--- src/rtl/scu_memshare_pkg.sv ---
// Shared types and constants for the SCU memShare column-address path.
package scu_memshare_pkg;

    localparam int unsigned COL_ADDR_W = 5;

    // Enumerators are prefixed so they do not clash with the SKID select constant below.
    typedef enum logic [1:0] {
        StPass  = 2'd0,
        StSkid  = 2'd1,
        StDrain = 2'd2
    } skid_buf_state_e;

    localparam logic NOSKID = 1'b0;
    localparam logic SKID   = 1'b1;

endpackage

--- src/rtl/col_addr_skid_buf.sv ---
// Column-address skid buffer between the upstream address source and the shifter.
// Define COL_ADDR_SKID_ERR_CHK_EN to build the over-length skid counter and sticky error.
module col_addr_skid_buf
    import scu_memshare_pkg::*;
#(
    parameter int unsigned ADDR_W            = COL_ADDR_W,
    parameter int unsigned MAX_ALLOC_SEQ_NUM = 2
) (
    input  logic              sys_clk,
    input  logic              rst,
    input  logic [ADDR_W-1:0] col_addr_i,
    input  logic              col_addr_valid_i,
    output logic              col_addr_ready_o,
    input  logic              isColAddr_skid_i,
    input  logic              pipeCycle_begin_i,
    output logic [ADDR_W-1:0] col_addr_o,
    output logic              col_addr_valid_o,
    input  logic              col_addr_ready_i,
    output logic [1:0]        skid_state_o,
    output logic              skid_err_o
);

    skid_buf_state_e stateQ, stateD;
    logic [ADDR_W-1:0] colAddrQ, colAddrD;
    logic [ADDR_W-1:0] skidRegQ, skidRegD;
    logic colAddrValidQ, colAddrValidD;
    logic skidFullQ, skidFullD;
    logic adv, acc;

    assign adv              = !colAddrValidQ || col_addr_ready_i;
    assign col_addr_ready_o = adv && (stateQ != StDrain);
    assign acc              = col_addr_valid_i && col_addr_ready_o;

    always_comb begin
        stateD        = stateQ;
        colAddrD      = colAddrQ;
        colAddrValidD = colAddrValidQ;
        skidRegD      = skidRegQ;
        skidFullD     = skidFullQ;
        if (adv) begin
            case (stateQ)
                StPass: begin
                    if (acc && ((isColAddr_skid_i == NOSKID) || pipeCycle_begin_i)) begin
                        colAddrD      = col_addr_i;
                        colAddrValidD = 1'b1;
                    end else if (acc) begin
                        // Park the address and emit one bubble.
                        skidRegD      = col_addr_i;
                        skidFullD     = 1'b1;
                        colAddrValidD = 1'b0;
                        stateD        = StSkid;
                    end else begin
                        colAddrValidD = 1'b0;
                    end
                end
                StSkid: begin
                    if ((isColAddr_skid_i == NOSKID) && pipeCycle_begin_i) begin
                        // Pipeline boundary: the parked entry is dropped, input goes straight out.
                        skidFullD     = 1'b0;
                        colAddrValidD = acc;
                        if (acc) begin
                            colAddrD = col_addr_i;
                        end
                        stateD = StPass;
                    end else begin
                        colAddrD      = skidRegQ;
                        colAddrValidD = skidFullQ;
                        skidRegD      = col_addr_i;
                        skidFullD     = acc;
                        if (isColAddr_skid_i == NOSKID) begin
                            stateD = StDrain;
                        end
                    end
                end
                StDrain: begin
                    colAddrD      = skidRegQ;
                    colAddrValidD = skidFullQ;
                    skidFullD     = 1'b0;
                    stateD        = StPass;
                end
                default: begin
                    stateD = StPass;
                end
            endcase
        end
    end

    always_ff @(posedge sys_clk) begin
        if (rst) begin
            stateQ        <= StPass;
            colAddrQ      <= '0;
            colAddrValidQ <= 1'b0;
            skidRegQ      <= '0;
            skidFullQ     <= 1'b0;
        end else begin
            stateQ        <= stateD;
            colAddrQ      <= colAddrD;
            colAddrValidQ <= colAddrValidD;
            skidRegQ      <= skidRegD;
            skidFullQ     <= skidFullD;
        end
    end

    assign col_addr_o       = colAddrQ;
    assign col_addr_valid_o = colAddrValidQ;
    assign skid_state_o     = stateQ;

`ifdef COL_ADDR_SKID_ERR_CHK_EN
    localparam int unsigned CntW = $clog2(MAX_ALLOC_SEQ_NUM + 2);
    localparam logic [CntW-1:0] CntMax = CntW'(MAX_ALLOC_SEQ_NUM + 1);

    logic [CntW-1:0] skidCntQ, skidCntD;
    logic skidErrQ, skidErrD;

    always_comb begin
        skidCntD = skidCntQ;
        if (adv && (stateQ == StSkid)) begin
            if (stateD != StSkid) begin
                skidCntD = '0;
            end else if (skidCntQ != CntMax) begin
                skidCntD = skidCntQ + CntW'(1);
            end
        end
        skidErrD = skidErrQ || (skidCntD == CntMax);
    end

    always_ff @(posedge sys_clk) begin
        if (rst) begin
            skidCntQ <= '0;
            skidErrQ <= 1'b0;
        end else begin
            skidCntQ <= skidCntD;
            skidErrQ <= skidErrD;
        end
    end

    assign skid_err_o = skidErrQ;
`else
    logic unusedMaxSeq;
    assign unusedMaxSeq = (MAX_ALLOC_SEQ_NUM != 0);
    assign skid_err_o   = 1'b0;
`endif

endmodule

--- config.mk ---
export PLATFORM = asap7
export DESIGN_NAME = col_addr_skid_buf
export DESIGN_NICKNAME = d
export VERILOG_FILES = /design/src/rtl/scu_memshare_pkg.sv /design/src/rtl/col_addr_skid_buf.sv
export SDC_FILE = /design/constraint.sdc
export NUM_CORES = 1
export LEC_CHECK = 0
export BUFFER_PORTS_ARGS = -buffer_cell BUFx2_ASAP7_75t_R
export CAP_MARGIN = 5
export CORE_UTILIZATION = 54
export CORNER = BC
export DETAILED_ROUTE_END_ITERATION = 8
export PLACE_DENSITY = 0.8
export SYNTH_ARGS = -nofsm -noshare
export SYNTH_HDL_FRONTEND = slang
export SYNTH_SLANG_ARGS = --single-unit
--- constraint.sdc ---
# times in ps, capacitances in fF
create_clock -name sys_clk -period 210 [get_ports sys_clk]
set_input_delay 42 -clock sys_clk [delete_from_list [all_inputs] [get_ports sys_clk]]
set_output_delay 42 -clock sys_clk [all_outputs]
set_load 5 [all_outputs]
--- asap7_excerpts/config.mk ---
# Excerpt of asap7/config.mk
# A value set with ?= is a default, which the design's own settings replace.
export DONT_USE_CELLS          = *x1p*_ASAP7* *xp*_ASAP7*
export DONT_USE_CELLS          += SDF* ICG*
export MIN_ROUTING_LAYER       ?= M2
export MIN_CLK_ROUTING_LAYER   ?= M4
export MAX_ROUTING_LAYER       ?= M7
--- asap7_excerpts/tech.lef ---
# Excerpt of asap7/lef/asap7_tech_1x_201209.lef
LAYER M2
  TYPE ROUTING ;
  DIRECTION HORIZONTAL ;
  WIDTH 0.018 ;
  PITCH 0.045 0.036 ;
END M2
LAYER M3
  TYPE ROUTING ;
  DIRECTION VERTICAL ;
  PITCH 0.036 ;
  WIDTH 0.018 ;
END M3
LAYER M4
  TYPE ROUTING ;
  DIRECTION HORIZONTAL ;
  PITCH 0.048 ;
  WIDTH 0.024 ;
END M4
LAYER M5
  TYPE ROUTING ;
  DIRECTION VERTICAL ;
  PITCH 0.048 ;
  WIDTH 0.024 ;
END M5
LAYER M6
  TYPE ROUTING ;
  DIRECTION HORIZONTAL ;
  PITCH 0.064 ;
  WIDTH 0.032 ;
END M6
LAYER M7
  TYPE ROUTING ;
  DIRECTION VERTICAL ;
  PITCH 0.064 ;
  WIDTH 0.032 ;
  TYPE ROUTING ;
  DIRECTION VERTICAL ;
END M7
# Excerpt of asap7/lef/asap7sc7p5t_28_R_1x_220121a.lef
SITE asap7sc7p5t
  CLASS CORE ;
  SIZE 0.054 BY 0.270 ;
END asap7sc7p5t
--- asap7_excerpts/setRC.tcl ---
# Excerpt of asap7/setRC.tcl
# kohm/um and fF/um, for estimates until the routed wires are extracted.
set_layer_rc -layer M2 -resistance 4.62311E-02 -capacitance 1.84542E-01
set_layer_rc -layer M3 -resistance 3.63251E-02 -capacitance 1.53955E-01
set_layer_rc -layer M4 -resistance 2.03083E-02 -capacitance 1.89434E-01
set_layer_rc -layer M5 -resistance 1.93005E-02 -capacitance 1.71593E-01
set_layer_rc -layer M6 -resistance 1.18619E-02 -capacitance 1.76146E-01
set_layer_rc -layer M7 -resistance 1.25311E-02 -capacitance 1.47030E-01
set_wire_rc -signal -resistance 3.23151E-02 -capacitance 1.73323E-01
set_wire_rc -clock -resistance 5.13971E-02 -capacitance 1.44549E-01
--- asap7_excerpts/cells.lib ---
/* Parts of the Liberty data used for synthesis and timing (excerpt, values as in the source).
   Cells: for some kinds of gate, the type with the most total area after synthesis (run 1). It also
   covers part of the worst setup path after synthesis (run 1). Delay tables are given for some arcs
   of that path. All files have the units and conditions of the first. Everything else is left out.
   */
/* asap7/lib/NLDM/asap7sc7p5t_AO_RVT_FF_nldm_211120.lib.gz */
library (asap7sc7p5t_AO_RVT_FF_nldm_211120) {
  delay_model : table_lookup;
  capacitive_load_unit (1,ff);
  leakage_power_unit : "1pW";
  time_unit : "1ps";
  voltage_unit : "1V";
  input_threshold_pct_fall : 50;
  input_threshold_pct_rise : 50;
  nom_temperature : 0;
  nom_voltage : 0.77;
  output_threshold_pct_fall : 50;
  output_threshold_pct_rise : 50;
  slew_lower_threshold_pct_fall : 10;
  slew_lower_threshold_pct_rise : 10;
  slew_upper_threshold_pct_fall : 90;
  slew_upper_threshold_pct_rise : 90;
  operating_conditions (PVT_0P77V_0C) {
    process : 1;
    temperature : 0;
    voltage : 0.77;
  }
  lu_table_template (delay_template_7x7_x1) {
    variable_1 : input_net_transition;
    variable_2 : total_output_net_capacitance;
  }
  cell (AO21x1_ASAP7_75t_R) {
    area : 0.08748;
    pin (Y) {
      direction : output;
      function : "(A1 * A2) + (B)";
      timing () {
        related_pin : "A2";
        timing_sense : positive_unate;
        timing_type : combinational;
        cell_fall (delay_template_7x7_x1) {
          index_1 ("5, 10, 20, 40, 80, 160, 320");
          index_2 ("0.72, 1.44, 2.88, 5.76, 11.52, 23.04, 46.08");
          values ( \
            "13.5205, 15.6911, 19.4653, 26.3651, 39.7711, 66.3741, 119.53", \
            "14.8948, 17.0571, 20.8193, 27.7271, 41.1169, 67.7302, 120.902", \
            "17.4909, 19.6835, 23.4778, 30.3877, 43.7983, 70.4115, 123.585", \
            "21.1703, 23.4258, 27.2584, 34.3194, 47.8001, 74.4034, 127.569", \
            "26.5069, 28.8672, 32.8303, 39.9146, 53.4545, 80.2446, 133.423", \
            "34.1768, 36.7735, 40.9373, 48.097, 61.5962, 88.3598, 141.811", \
            "45.7735, 48.6897, 53.2838, 60.7222, 74.4077, 100.927, 154.238" \
          );
        }
      }
    }
    pin (A1) {
      direction : input;
      capacitance : 0.620008;
      rise_capacitance : 0.620008;
      fall_capacitance : 0.611597;
    }
    pin (A2) {
      direction : input;
      capacitance : 0.634173;
      rise_capacitance : 0.634173;
      fall_capacitance : 0.634001;
    }
    pin (B) {
      direction : input;
      capacitance : 0.634463;
      rise_capacitance : 0.626818;
      fall_capacitance : 0.634463;
    }
  }
}
/* asap7/lib/NLDM/asap7sc7p5t_OA_RVT_FF_nldm_211120.lib.gz */
library (asap7sc7p5t_OA_RVT_FF_nldm_211120) {
  cell (OA21x2_ASAP7_75t_R) {
    area : 0.10206;
    leakage_power () {
      value : 118.393;
    }
    pin (Y) {
      direction : output;
      function : "(A1 * B) + (A2 * B)";
    }
    pin (A1) {
      direction : input;
      capacitance : 0.618357;
      rise_capacitance : 0.61012;
      fall_capacitance : 0.618357;
    }
    pin (A2) {
      direction : input;
      capacitance : 0.64849;
      rise_capacitance : 0.64849;
      fall_capacitance : 0.648421;
    }
    pin (B) {
      direction : input;
      capacitance : 0.636321;
      rise_capacitance : 0.636321;
      fall_capacitance : 0.629252;
    }
  }
}
/* asap7/lib/NLDM/asap7sc7p5t_SIMPLE_RVT_FF_nldm_211120.lib.gz */
library (asap7sc7p5t_SIMPLE_RVT_FF_nldm_250407) {
  lu_table_template (delay_template_7x7) {
    variable_1 : input_net_transition;
    variable_2 : total_output_net_capacitance;
  }
  cell (NAND2x1_ASAP7_75t_R) {
    area : 0.08748;
    cell_leakage_power : 73.0228;
    leakage_power () {
      value : 73.0228;
    }
    pin (Y) {
      direction : output;
      function : "(!A) + (!B)";
    }
    pin (A) {
      direction : input;
      capacitance : 1.07898;
      rise_capacitance : 1.07898;
      fall_capacitance : 1.04531;
    }
    pin (B) {
      direction : input;
      capacitance : 1.08055;
      rise_capacitance : 1.07894;
      fall_capacitance : 1.08055;
    }
  }
  cell (OR4x1_ASAP7_75t_R) {
    area : 0.10206;
    pin (Y) {
      direction : output;
      function : "(A) + (B) + (C) + (D)";
      timing () {
        related_pin : "B";
        timing_sense : positive_unate;
        timing_type : combinational;
        cell_fall (delay_template_7x7) {
          index_1 ("5, 10, 20, 40, 80, 160, 320");
          index_2 ("0.72, 1.44, 2.88, 5.76, 11.52, 23.04, 46.08");
          values ( \
            "23.7375, 26.6206, 31.3224, 39.2383, 53.3601, 80.29, 133.599", \
            "24.6858, 27.5613, 32.2623, 40.1823, 54.3012, 81.2437, 134.549", \
            "26.8262, 29.6945, 34.3977, 42.3257, 56.4516, 83.3903, 136.705", \
            "30.6761, 33.656, 38.4304, 46.4657, 60.6175, 87.5741, 140.866", \
            "36.7553, 39.7957, 44.6894, 52.8877, 67.3359, 94.4555, 147.783", \
            "47.0093, 50.2154, 55.2873, 63.6032, 78.1147, 105.36, 159.013", \
            "63.9752, 67.4709, 72.9623, 81.5975, 96.3486, 123.581, 177.147" \
          );
        }
      }
    }
    pin (A) {
      direction : input;
      capacitance : 0.65693;
      rise_capacitance : 0.65693;
      fall_capacitance : 0.65538;
    }
    pin (B) {
      direction : input;
      capacitance : 0.613645;
      rise_capacitance : 0.602144;
      fall_capacitance : 0.613645;
    }
    pin (C) {
      direction : input;
      capacitance : 0.612334;
      rise_capacitance : 0.599666;
      fall_capacitance : 0.612334;
    }
    pin (D) {
      direction : input;
      capacitance : 0.630443;
      rise_capacitance : 0.61667;
      fall_capacitance : 0.630443;
    }
  }
}
/* asap7/lib/NLDM/asap7sc7p5t_SEQ_RVT_FF_nldm_220123.lib */
library (asap7sc7p5t_SEQ_RVT_FF_nldm_220123) {
  lu_table_template (delay_template_7x7) {
    variable_1 : input_net_transition;
    variable_2 : total_output_net_capacitance;
  }
  cell (DFFHQNx1_ASAP7_75t_R) {
    area : 0.2916;
    leakage_power () {
      value : 150.698;
    }
    pin (QN) {
      direction : output;
      function : "IQN";
      timing () {
        related_pin : "CLK";
        timing_sense : non_unate;
        timing_type : rising_edge;
        cell_rise (delay_template_7x7) {
          index_1 ("5, 10, 20, 40, 80, 160, 320");
          index_2 ("0.72, 1.44, 2.88, 5.76, 11.52, 23.04, 46.08");
          values ( \
            "33.7549, 37.0862, 42.5329, 51.6495, 67.6078, 98.0141, 158.312", \
            "35.3278, 38.6193, 44.0722, 53.2093, 69.1807, 99.5755, 159.863", \
            "37.8917, 41.225, 46.6707, 55.7888, 71.7458, 102.15, 162.447", \
            "41.5975, 44.9369, 50.3807, 59.4977, 75.4545, 105.863, 166.15", \
            "46.4214, 49.7606, 55.2055, 64.3239, 80.2705, 110.691, 170.977", \
            "52.6827, 56.0193, 61.4665, 70.5944, 86.5556, 116.977, 177.287", \
            "60.1412, 63.481, 68.9239, 78.0464, 94.0076, 124.42, 184.711" \
          );
        }
      }
    }
    pin (CLK) {
      direction : input;
      capacitance : 0.52201;
      rise_capacitance : 0.517449;
      fall_capacitance : 0.52201;
    }
    pin (D) {
      direction : input;
      capacitance : 0.62135;
      rise_capacitance : 0.62135;
      fall_capacitance : 0.619256;
    }
    ff (IQN,IQNN) {
      clocked_on : "CLK";
      next_state : "!D";
    }
  }
}
# == Yosys cells after proc, flatten, opt, wreduce, memory -nomap -nowiden ==
# Index checks and enable logic that the tools add are counted.
# W data, S select, Z words.
# totals
out_inout_bits,10
word_cells,49
in_bits,11
register_bits,14
# classes
muxes,19
n_eq_ne,9
n_reduce_logical,15
n_bitwise,1
# ops
op,count
$mux W5,5
$pmux W5 S3,1
$reduce_and A4 Y1,3
$ne A2 B2 Y1 const B,5
$pmux W5 S2,1
$mux W2,4
$ne A3 B3 Y1 const B,2
$pmux W1 S3,2
$mux W1,5
$reduce_and A5 Y1,1
$logic_and A1 B1 Y1,4
$pmux W2 S2,1
$reduce_bool A3 Y1,1
$eq A2 B1 Y1 const B,1
$eq A2 B2 Y1 const B,1
$logic_not A2 Y1,1
$logic_or A1 B1 Y1,2
$reduce_and A2 Y1,1
$reduce_bool A2 Y1,1
$logic_not A1 Y1,1
$not A1 Y1,1

# == Logic depth before layout (Yosys ltp) ==
# Gate-level depths: netlist (run 1).
# depth
ltp_word,7
mapped_depth,7
ltp_nobuf,5

# == Worst setup path after synthesis (run 1) ==
# No wires, ideal clock.
# synth_timing
path_type,flip-flop to flip-flop
from,"register stateQ[0], in the netlist skid_state_o[0]"
to,"register colAddrQ[4], in the netlist col_addr_o[4]"
path_stages_with_launch,8
t_required_ps,199.9
path_slack_ps,29.1
arrival_time_ps,170.8
setup_time_ps,10.1
synth_period_minus_slack_ps,180.9
n_path_buf,2
cell_sequence,DFFHQNx1 > BUFx6f > INVx6 > OA211x2 > OR4x1 > BUFx6f > AO21x1 > OA211x2
# synth_between
elab_chain_len,6
elab_cells_between_ends,12
cone_classes,5 x eq/ne; 1 x mux; 6 x reduce/logical
# synth_lines
item,line_no,source
from (decl),col_addr_skid_buf.sv:23,"skid_buf_state_e stateQ, stateD;"
from (signal assigned),col_addr_skid_buf.sv:90,stateQ <= StPass;
from (signal assigned),col_addr_skid_buf.sv:96,stateQ <= stateD;
$ne A2 B2 Y1,col_addr_skid_buf.sv:31,assign col_addr_ready_o = adv && (stateQ != StDrain);
$logic_and A1 B1 Y1,col_addr_skid_buf.sv:31,
$logic_and A1 B1 Y1,col_addr_skid_buf.sv:32,assign acc = col_addr_valid_i && col_addr_ready_o;
$logic_and A1 B1 Y1,col_addr_skid_buf.sv:43,if (acc && ((isColAddr_skid_i == NOSKID) || pipeCycle_begin_i)) begin
$ne A2 B2 Y1 (no line),n/a,
$reduce_and A4 Y1 (no line),n/a,
to (signal assigned),col_addr_skid_buf.sv:97,colAddrQ <= colAddrD;
to (decl),col_addr_skid_buf.sv:24,"logic [ADDR_W-1:0] colAddrQ, colAddrD;"
# Several ways; a longest one is shown, not always the timed one.
# A chain may end at the register's enable or synchronous reset.

# == Worst setup path after layout (run 1) ==
# layout_timing
from,"register stateQ[0], in the netlist skid_state_o[0]"
to,output port col_addr_ready_o
# layout_between
elab_chain_len,2
# layout_lines
item,line_no,source
$ne A2 B2 Y1,col_addr_skid_buf.sv:31,
$logic_and A1 B1 Y1,col_addr_skid_buf.sv:31,
to (decl),col_addr_skid_buf.sv:13,"output logic col_addr_ready_o,"
# Every way passes these cells.

# == Use of the excerpt's cells after synthesis (run 1) ==
# synth_cell_usage
cell_type,count,area_um2
DFFHQNx1,14,4.082
OA21x2,9,0.919
NAND2x1,9,0.787
AO21x1,5,0.437
OR4x1,3,0.306
other types (19),71,6.474
all cells,111,13.005

# == Slew, load and delay along the worst setup path after synthesis (run 1) ==
# No wires, ideal clock.
# synth_launch
path_type,flip-flop to flip-flop
launch_clock_arrival_ps,0.0
# synth_arcs
cell_type,arc,edge_in_out,input_slew_ps,fanout,output_load_fF,arc_delay_ps
DFFHQNx1,CLK->QN,rise->rise,0.0,1,1.33,35.1
BUFx6f,A->Y,rise->rise,16.7,7,8.46,17.5
INVx6,A->Y,rise->fall,12.0,6,8.40,8.2
OA211x2,B->Y,fall->fall,10.2,2,1.31,26.9
OR4x1,B->Y,fall->fall,10.9,1,1.33,27.3
BUFx6f,A->Y,fall->fall,13.1,10,8.49,17.3
AO21x1,A2->Y,fall->fall,10.7,1,0.43,14.2
OA211x2,B->Y,fall->fall,6.3,1,0.62,24.3
# synth_path_end
arrival_time_ps,170.8
t_required_ps,199.9
path_slack_ps,29.1

==> summary.txt, run 1 <==
Clocking
  – CTS tree: done
  – Clk slew on worst S/H paths: around 21 ps
  – Clk sinks: 14
  – CTS buffer count: 3
  – CTS resizes: 0
  – CTS Hold Buffers Added: 0
  – Maximum root-to-sink buffer count: 2
  – Worst-Skew Late Latency: about 33 ps
  – CTS Root Cell: BUFx2
  – H-tree Lvls: 1
  – Post-CTS setup buffer count: 0

Layout
  – Syn-to-layout area delta: 18.5%
  – # nets final: between 100 and 150
  – Util after Layout: between 60% and 70%
  – Diode count: 0
  – Share of cells above drive strength 1: around 40%

Die
  – # rows: 17
  – Die area: approximately 48 um^2
  – I/O Pins: 21
  – Die height: 6.91 um
  – Starting Density: 58.3%
  – Core area: 22.3 um^2
  – Die W: 6.91 um

Timing
  – Min Tclk post-route: 204 ps
  – Fin crit share: a little over nine tenths
  – Unrepaired setup endpoints after global routing: false
  – Clock Skew: 2.72 ps
  – Fin. Hold Viols: 0
  – Post-route setup TNS: 0 ps
  – Least-Margin Pin Slew: around 60 ps
  – Max-slew headroom: approximately four fifths
  – Final setup violation count: 0
  – F_max: 4900 MHz
  – Final Max Slew Viols: 0

Global routing
  – Global Route Usage Sum: approximately 6.1%
  – Largest net degree at the start of global routing: 13
  – First-pass GRT wire length: between 300 and 400 um
  – GRT overflow: 0
  – Vias in the first global route: ~910

Synthesis
  – Main combinational cell family by area after synthesis: compound AO/OA/AOI/OAI gates
  – XOR/XNOR Fraction of Synth Area: 0%
  – YS warnings: 1
  – Seq/Total Area, Yosys: between 30% and 40%
  – Yosys cell types: 24
  – Complex-gate fraction of the synthesized area: approximately 30%
  – Syn nets: ~120
  – Seq cells post-synth: 14
  – Cell area after synthesis: between 10 and 15 um^2
  – Post-synthesis adder-cell area fraction: 0%
  – Simple logic cell fraction of the synthesized area: approximately a quarter
  – Mapped Cells: approximately 110
  – Synthesized area per cell: 0.117 um^2

Detailed routing
  – First-pass DRT Iterations: 2
  – DR DRC count: 0
  – Routed length per instance: between 1 and 1.5 um
  – First DRT Iteration DRCs: 38
  – DR vias/cell: about 6.1
  – Via count: between 1000 and 1500
  – Post-Route WL: around 220 um
  – Antenna Violating Nets Remaining: 0

Worst setup path
  – Reg2reg start: skid_state_o[0]
  – Max stage delay cell, worst path: DFFHQNx1
  – WP data required: approximately 170 ps
  – Critical path class: reg -> out
  – Crit path cell chain: BUFx3 > NAND2x1 > AND2x2 > BUFx2
  – Worst setup path startpoint: skid_state_o[0]
  – Max incr delay on CP: just over 50 ps
  – Startpoint class of the critical path: flop
  – Max FO, Critical Path: 6
  – CP Capture Type: output port
  – Crit path arrival time: approximately 160 ps

Power and ir drop
  – Pwr dens: between 15000 and 20000 nW/um^2
  – Worst vdd rail ir drop: approximately 0.0054 V
  – Leak pwr: roughly 0.01 uW

Hold path
  – HP Class: in -> reg
  – Min-delay src: rst

Place
  – Final GP Congestion: roughly 0.49
  – HPWL after DPL: about 180 um
  – PortBufs: 19

Run
  – # Max-Cap Violations: 0

Status
  – Outcome: finished, final reports clean
-- area by class of cell --
type                            count  area, um^2
Clock buffer                        4       0.335
Fill cell                         138        6.90
Inverter                           15       0.744
Multi-Input combinational cell     71        7.22
Sequential cell                    14        4.08
Tap cell                           34       0.991
Tie cell                            1      0.0437
Timing Repair Buffer               26        2.00
-- through the flow --
step                      hold WS, ps  area [um^2]  setup WS (ps)  instances  power [uW]
after global routing             18.5         15.4           1.36        165         278
after detailed placement         39.5         15.1           20.6        161         208
final                            19.2         15.4           5.84        165         270
after global placement           39.3         15.1           21.6        161         207
after floorplan                  37.5         13.0           29.1        111         193
after CTS                        18.0         15.4           5.56        165         271
-- worst paths after layout --
path,to,slack (ps),cells after the start
min reg2reg,skidFullQ,39,1
min,skid_state_o[1],19,2
max,col_addr_ready_o,6,4
max reg2reg,col_addr_o[3],28,6
-- worst max-delay path, delay by kind of cell, from the launching register on --
kind / cells / cell delay (ps)
AND/OR/NAND/NOR: 2 / 34
flip-flops: 1 / 51
buffers and inverters: 2 / 43
-- power by group --
part           internal, uW  switching, uW  total (uW)  leakage [uW]
combinational          38.9           42.8        81.7       0.00752
sequential              114           8.02         122       0.00228
clock                  30.7           35.3        66.0      0.000217
total                   183           86.1         270        0.0100
-- logic make-up after synthesis --
| family | Yosys count |
|---|---|
| simple gates | 37 |
| flops | 14 |
| other cells | 1 |
| compound gates | 34 |
| buf+inv | 25 |
-- state kept, by name, summed over array words and instances (netlist names) --
name / flops
skidRegQ: 5
skidFullQ: 1
col_addr_valid_o: 1
col_addr_o: 5
skid_state_o: 2
-- cell usage in the layout (no fill, tap or decap), drive strengths merged --
cell type  count
DFFHQN        14
NOR2           4
AOI211         1
AO221          1
OA21           9
AND3           4
OR2            2
OR4            3
INV           15
OR3            7
AO21           5
OA211          7
BUF           30
NAND2          9
AOI21          4
AOI221         1
AND2           3
OAI21          6
AND4           5
TIELO          1
-- Yosys cell counts --
library cell	n	area, um^2
AND2x2	3	0.262
AND3x1	4	0.350
AND4x1	5	0.510
AO21x1	5	0.437
AO221x1	1	0.146
AOI211x1	1	0.175
AOI21x1	4	0.467
AOI221x1	1	0.204
BUFx2	5	0.365
BUFx3	3	0.262
BUFx6f	2	0.292
DFFHQNx1	14	4.08
INVx1	13	0.569
INVx2	1	0.0583
INVx6	1	0.117
NAND2x1	9	0.787
NOR2x1	4	0.350
OA211x2	7	0.816
OA21x2	9	0.919
OAI21x1	6	0.700
OR2x2	2	0.175
OR3x1	7	0.612
OR4x1	3	0.306
TIELOx1	1	0.0437
-- metal layers --
metal	vias up	part of all wire [%]	global-route usage [%]	wire length (um)
M7	-	0	0	0
M2	520	44	14.5	98
M1	418	-	-	-
M6	0	0	0	0
M4	17	8.0	2.32	18
M3	57	42	9.95	95
M5	0	5.4	3.77	12
Note: power is estimated with default switching activity, not from simulation.
==> run 2, diff against run 1 <==
CORE_UTILIZATION = 56   (was 54)
CTS_BUF_LIST = BUFx2_ASAP7_75t_R   (was unset)
PLACE_DENSITY = 0.82   (was 0.8)
==> summary.txt, run 2 (same netlist as run 1, synthesis figures left out) <==
Layout
  – Commonest non-fill, non-tap cell in the layout: BUFx2
  – Share of cells above drive strength 1: 40.3% (-0.15 points)
  – Commonest cells after routing, fill and taps aside: 22 x BUFx2, 13 x INVx1, 13 x DFFHQNx1
  – # nets final: 141 (-1.4%)
  – Syn-to-layout area delta: 16.8%
  – Diode count: 0 (unchanged)

Detailed routing
  – Wire length on M4: 25 um (+39%)
  – DR vias/cell: 6.22 (+1.4%)
  – M2 WL: 89 um (-9.2%)
  – DR WL M3: 98 um (+3.2%)
  – First-pass DRT Iterations: 2 (unchanged)
  – Antenna Violating Nets Remaining: 0 (unchanged)
  – Routed length per instance: 1.37 um (+1.2%)
  – DR DRC count: 0 (unchanged)
  – First DRT Iteration DRCs: 49 (+29%)
  – Via count: 1014 (+0.20%)
  – Post-Route WL: 224 um (unchanged)

Timing
  – Max-slew headroom: 81.3% (about the same)
  – Min Tclk post-route: 204 ps (-0.517 ps)
  – F_max: 4910 MHz (+0.25%)
  – Hold Slack: 20.5 ps (+1.30 ps)
  – Unrepaired setup endpoints after global routing: false
  – Final setup violation count: 0 (unchanged)
  – Post-route setup TNS: 0 ps (unchanged)
  – Fin crit share: 97.0% (-0.25 points)
  – Final Max Slew Viols: 0 (unchanged)
  – Fin. Hold Viols: 0 (unchanged)
  – Clock Skew: 2.70 ps (-0.0162 ps)
  – Least-Margin Pin Slew: 59.9 ps (+0.0989 ps)

Clocking
  – Post-CTS setup buffer count: 0 (unchanged)
  – CTS resizes: 0 (unchanged)
  – Maximum root-to-sink buffer count: 2 (unchanged)
  – CTS tree: done
  – Clk sinks: 14 (unchanged)
  – Clk slew on worst S/H paths: 21 ps (about the same)
  – Worst-Skew Late Latency: 32 ps (about the same)
  – H-tree Lvls: 1 (unchanged)
  – CTS Hold Buffers Added: 0 (unchanged)
  – CTS Root Cell: BUFx2
  – CTS buffer count: 3 (unchanged)

Worst setup path
  – Crit path cell chain: BUFx3 > NAND2x1 > AND2x2 > BUFx2
  – CP Capture Type: output port
  – WP data required: 168 ps (about the same)
  – Max stage delay cell, worst path: DFFHQNx1
  – Max incr delay on CP: 51 ps (about the same)
  – Startpoint class of the critical path: flop
  – Worst reg-to-reg setup slack: 22 ps (-6 ps)
  – Critical path class: reg -> out
  – Max FO, Critical Path: 6 (unchanged)
  – Crit path arrival time: 162 ps (about the same)

Die
  – Die height: 6.82 um (-1.3%)
  – Core area: 21.8 um^2 (-2.2%)
  – Die area: 46.5 um^2 (-2.5%)
  – I/O Pins: 21 (unchanged)
  – # rows: 17 (unchanged)
  – Starting Density: 59.6% (+1.3 points)
  – Die W: 6.82 um (-1.3%)

Power and ir drop
  – Internal power: 173 uW (-5.6%)
  – Comb power frac: 31.2% (+0.9 points)
  – Leak pwr: 0.00978 uW (-2.3%)
  – Pwr dens: 17100 nW/um^2 (-2.5%)
  – NetSw: 86.1 uW (about the same)
  – Tot Pwr: 259 uW (-3.8%)
  – Sequential share of power: 47.1% (+1.9 points)
  – Clock share of power: 21.7% (-2.8 points)
  – Switch share: 33.2% (+1.3 points)
  – Worst vdd rail ir drop: 0.00659 V (+21%)

Global routing
  – First-pass GRT wire length: 375 um (-3.1%)
  – Vias in the first global route: 932 (+2.6%)
  – Global Route Usage Sum: 6.46% (+0.32 points)
  – GRT overflow: 0 (unchanged)
  – Largest net degree at the start of global routing: 12 (-1)

Status
  – Outcome: finished, final reports clean

Place
  – Final GP Congestion: 0.479 (-2.4%)
  – HPWL after DPL: 176 um (+0.74%)
  – PortBufs: 19 (unchanged)

Run
  – # Max-Cap Violations: 0 (unchanged)

Hold path
  – HP Class: in -> reg
==> run 2: changes by cell type in the layout (fill, tap and decap cells not counted) <==
cell,before,now
BUFx3,7,5
BUFx4f,1,0
DFFHQNx1,14,13
DFFHQNx2,0,1
INVx2,1,2
==> run 2: path summary, 6_finish.rpt <==
| kind | to | from | depth (start not counted) |
|---|---|---|---|
| min reg2reg | skidFullQ | skidFullQ | 1 |
| max | col_addr_ready_o | skid_state_o[0] | 4 |
| min | skidFullQ | rst | 2 |
| max reg2reg | col_addr_o[0] | skid_state_o[1] | 5 |
==> run 2: layer usage <==
metal / share of wire (%) / track usage [%]
M5: 4.9 / 2.54
M6: 0 / 0
M7: 0 / 0
M3: 44 / 11.3
M4: 11 / 2.96
M2: 40 / 15.2
==> run 2: final cells by class <==
type	instances	area (um^2)
Multi-Input combinational cell	71	7.22
Fill cell	124	6.62
Sequential cell	14	4.10
Timing Repair Buffer	24	1.82
Tap cell	34	0.991
Inverter	15	0.744
Clock buffer	3	0.219
Clock inverter	1	0.0583
Tie cell	1	0.0437
==> run 2: power by group through the flow <==
stage	registers, uW	clock network [uW]	logic [uW]
3_5_place_dp	126	0	80.9
4_1_cts	122	57.4	81.2
3_3_place_gp	126	0	80.3
6_report	122	56.3	80.9
2_1_floorplan	124	0	68.7
5_1_grt	123	60.6	84.2
==> run 2: metrics by stage <==
stage                     area [um^2]  setup WS, ps  util, %  cells
after floorplan                  13.0          29.1        -    111
after global placement           14.9          16.3     68.3    159
after detailed placement         14.9          14.4     68.3    159
after CTS                        15.2          3.06     69.6    163
after global routing             15.2          3.75     69.7    163
final                            15.2          6.36     69.7    163
==> run 2: critical path, delay by kind of cell (launching register included) <==
family                 cells  cell delay (ps)
buffers and inverters      2               43
flip-flops                 1               51
AND/OR/NAND/NOR            2               34
==> run 3, diff against run 2 <==
CORE_UTILIZATION = 61   (was 56)
PLACE_DENSITY = 0.88   (was 0.82)
clock period = 241 ps   (was 210 ps; I/O delays follow)
==> summary.txt, run 3 (same netlist as run 1, synthesis figures left out) <==
Status
  – Outcome: finished, final reports clean

Timing
  – Unrepaired setup endpoints after global routing: false
  – F_max: approximately 4500 MHz
  – Max-slew headroom: 79.5% (-1.8 points)
  – Fin. Hold Viols: 0 (unchanged)
  – Clock Skew: 2.26 ps (-0.439 ps)
  – Final setup violation count: 0 (unchanged)
  – Fin crit share: 91.4%
  – Final Max Slew Viols: 0 (unchanged)
  – Post-route setup TNS: 0 ps (unchanged)
  – Least-Margin Pin Slew: 65.5 ps (+5.60 ps)
  – Min Tclk post-route: 220 ps

Detailed routing
  – Routed length per instance: 1.41 um (+2.5%)
  – Antenna Violating Nets Remaining: 0 (unchanged)
  – Post-Route WL: 224 um (unchanged)
  – First-pass DRT Iterations: 3 (+1)
  – DR DRC count: 0 (unchanged)
  – DR vias/cell: 6.16 (-0.92%)
  – Wire length on M4: 24 um (-4.0%)
  – DR WL M3: 106 um (+8.2%)
  – Via count: 980 (-3.4%)
  – First DRT Iteration DRCs: 37 (-24%)
  – M2 WL: 80 um (-10%)

Layout
  – Post-route insts no fill: 159 (-2.5%)
  – Share of cells above drive strength 1: 38.6% (-1.7 points)
  – Commonest cells after routing, fill and taps aside: 22 x BUFx2, 14 x DFFHQNx1, 13 x INVx1
  – # nets final: 139 (-1.4%)
  – FILL cells: 125 (+0.81%)
  – Syn-to-layout area delta: 14.9%
  – Commonest non-fill, non-tap cell in the layout: BUFx2
  – Diode count: 0 (unchanged)
  – Fin area: 14.9 um^2 (-1.6%)
  – Util after Layout: 75.4% (+5.7 points)

Clocking
  – CTS tree: done
  – CTS Root Cell: BUFx2
  – Maximum root-to-sink buffer count: 2 (unchanged)
  – CTS Hold Buffers Added: 0 (unchanged)
  – Clk sinks: 14 (unchanged)
  – Post-CTS setup buffer count: 0 (unchanged)
  – H-tree Lvls: 1 (unchanged)
  – Worst-Skew Late Latency: 32 ps (about the same)
  – Clk slew on worst S/H paths: 20 ps (about the same)
  – CTS buffer count: 3 (unchanged)
  – CTS resizes: 0 (unchanged)

Power and ir drop
  – Leak pwr: 0.00954 uW (-2.5%)
  – Worst vdd rail ir drop: 0.00515 V (-22%)
  – Sequential share of power: 47.7% (+0.6 points)
  – Internal power: 150 uW (-14%)
  – Clock share of power: 21.9% (+0.2 points)
  – NetSw: 74.9 uW (-13%)
  – Comb power frac: 30.4% (-0.8 points)
  – Tot Pwr: 224 uW (-13%)
  – Switch share: 33.4% (+0.16 points)
  – Pwr dens: 15000 nW/um^2 (-12%)

Die
  – Starting Density: 65.6% (+6.0 points)
  – Die W: 6.62 um (-3.0%)
  – # rows: 16 (-1)
  – Die height: 6.62 um (-3.0%)
  – Die area: 43.8 um^2 (-5.8%)
  – I/O Pins: 21 (unchanged)
  – Core area: 19.8 um^2 (-9.1%)

Worst setup path
  – Reg2reg start: skid_state_o[1]
  – Critical path class: reg -> out
  – Max FO, Critical Path: 9 (+3)
  – Worst setup path startpoint: skid_state_o[1]
  – Cell depth of the worst flop-to-flop path: 4 (-1)
  – CP Capture Type: output port
  – Crit path arrival time: 172 ps (+10 ps)
  – Worst reg-to-reg setup slack: 34 ps (+12 ps)
  – Startpoint class of the critical path: flop
  – WP data required: 193 ps (+25 ps)
  – R2r endpoint: col_addr_o[4]

Hold path
  – Min-delay src: rst
  – Hold Crit Depth: 2 (unchanged)
  – HP Class: in -> reg
  – Endpoint of the worst hold path: skid_state_o[1]

Global routing
  – Largest net degree at the start of global routing: 13 (+1)
  – First-pass GRT wire length: 388 um (+3.5%)
  – Vias in the first global route: 969 (+4.0%)
  – Global Route Usage Sum: 7.04% (+0.58 points)
  – GRT overflow: 0 (unchanged)

Run
  – # Max-Cap Violations: 0 (unchanged)

Place
  – Cells after DPL: 155 (-2.5%)
  – HPWL after DPL: 179 um (+1.4%)
  – Placed cell areas: 14.7 um^2 (-1.6%)
  – Final GP Congestion: 0.480 (+0.10%)
  – PortBufs: 19 (unchanged)
## run 3: cell count changes in the layout (fill, tap and decap cells not counted), sizes merged
cell,change
BUF,-2
## run 3: worst max-delay path, cell delays in order (launching register included)
cell and delay (ps):
DFFHQNx1 63, INVx2 16, NAND2x1 18, AND2x2 20
BUFx2 19
## run 3: how the worst max path moves through the flow
stage                                   to  slack (ps)  cells after the start
final                     col_addr_ready_o          21                      4
after global routing      col_addr_ready_o          15                      4
after CTS                 col_addr_ready_o          22                      4
after detailed placement     col_addr_o[4]          28                      6
after global placement       col_addr_o[4]          31                      6
after floorplan           col_addr_ready_o          58                      4
## run 3: power groups by stage
| stage | Clock (uW) | Combinational [uW] | Sequential [uW] |
|---|---|---|---|
| after global routing | 53.0 | 71.3 | 108 |
| after detailed placement | 0 | 68.3 | 110 |
| after CTS | 49.6 | 68.5 | 107 |
| final | 49.1 | 68.3 | 107 |
| after floorplan | 0 | 59.8 | 108 |
| after global placement | 0 | 67.3 | 110 |
## run 3: cell type report
type                            instances  area [um^2]  area share [%]
Multi-Input combinational cell         71         7.22            48.3
Sequential cell                        14         4.08            27.3
Timing Repair Buffer                   22         1.65            11.0
Tap cell                               32        0.933            6.24
Inverter                               15        0.744            4.98
Clock buffer                            3        0.219            1.46
Clock inverter                          1       0.0583           0.390
Tie cell                                1       0.0437           0.293
## run 3: per-layer routing
| layer | part of all wire, % | track usage [%] | up-vias |
|---|---|---|---|
| M3 | 47 | 12.7 | 50 |
| M7 | 0 | 0 | - |
| M6 | 0 | 0 | 0 |
| M4 | 11 | 3.14 | 14 |
| M5 | 4.9 | 3.82 | 0 |
| M1 | - | - | 410 |
| M2 | 36 | 15.1 | 506 |
## run 3: through the flow
step	worst slack (ps)	hold WS [ps]
floorplan	58.4	37.5
global placement	30.6	39.1
detailed placement	27.9	39.7
global route	15.2	23.7
CTS	22.2	24.0
finish	20.7	24.5
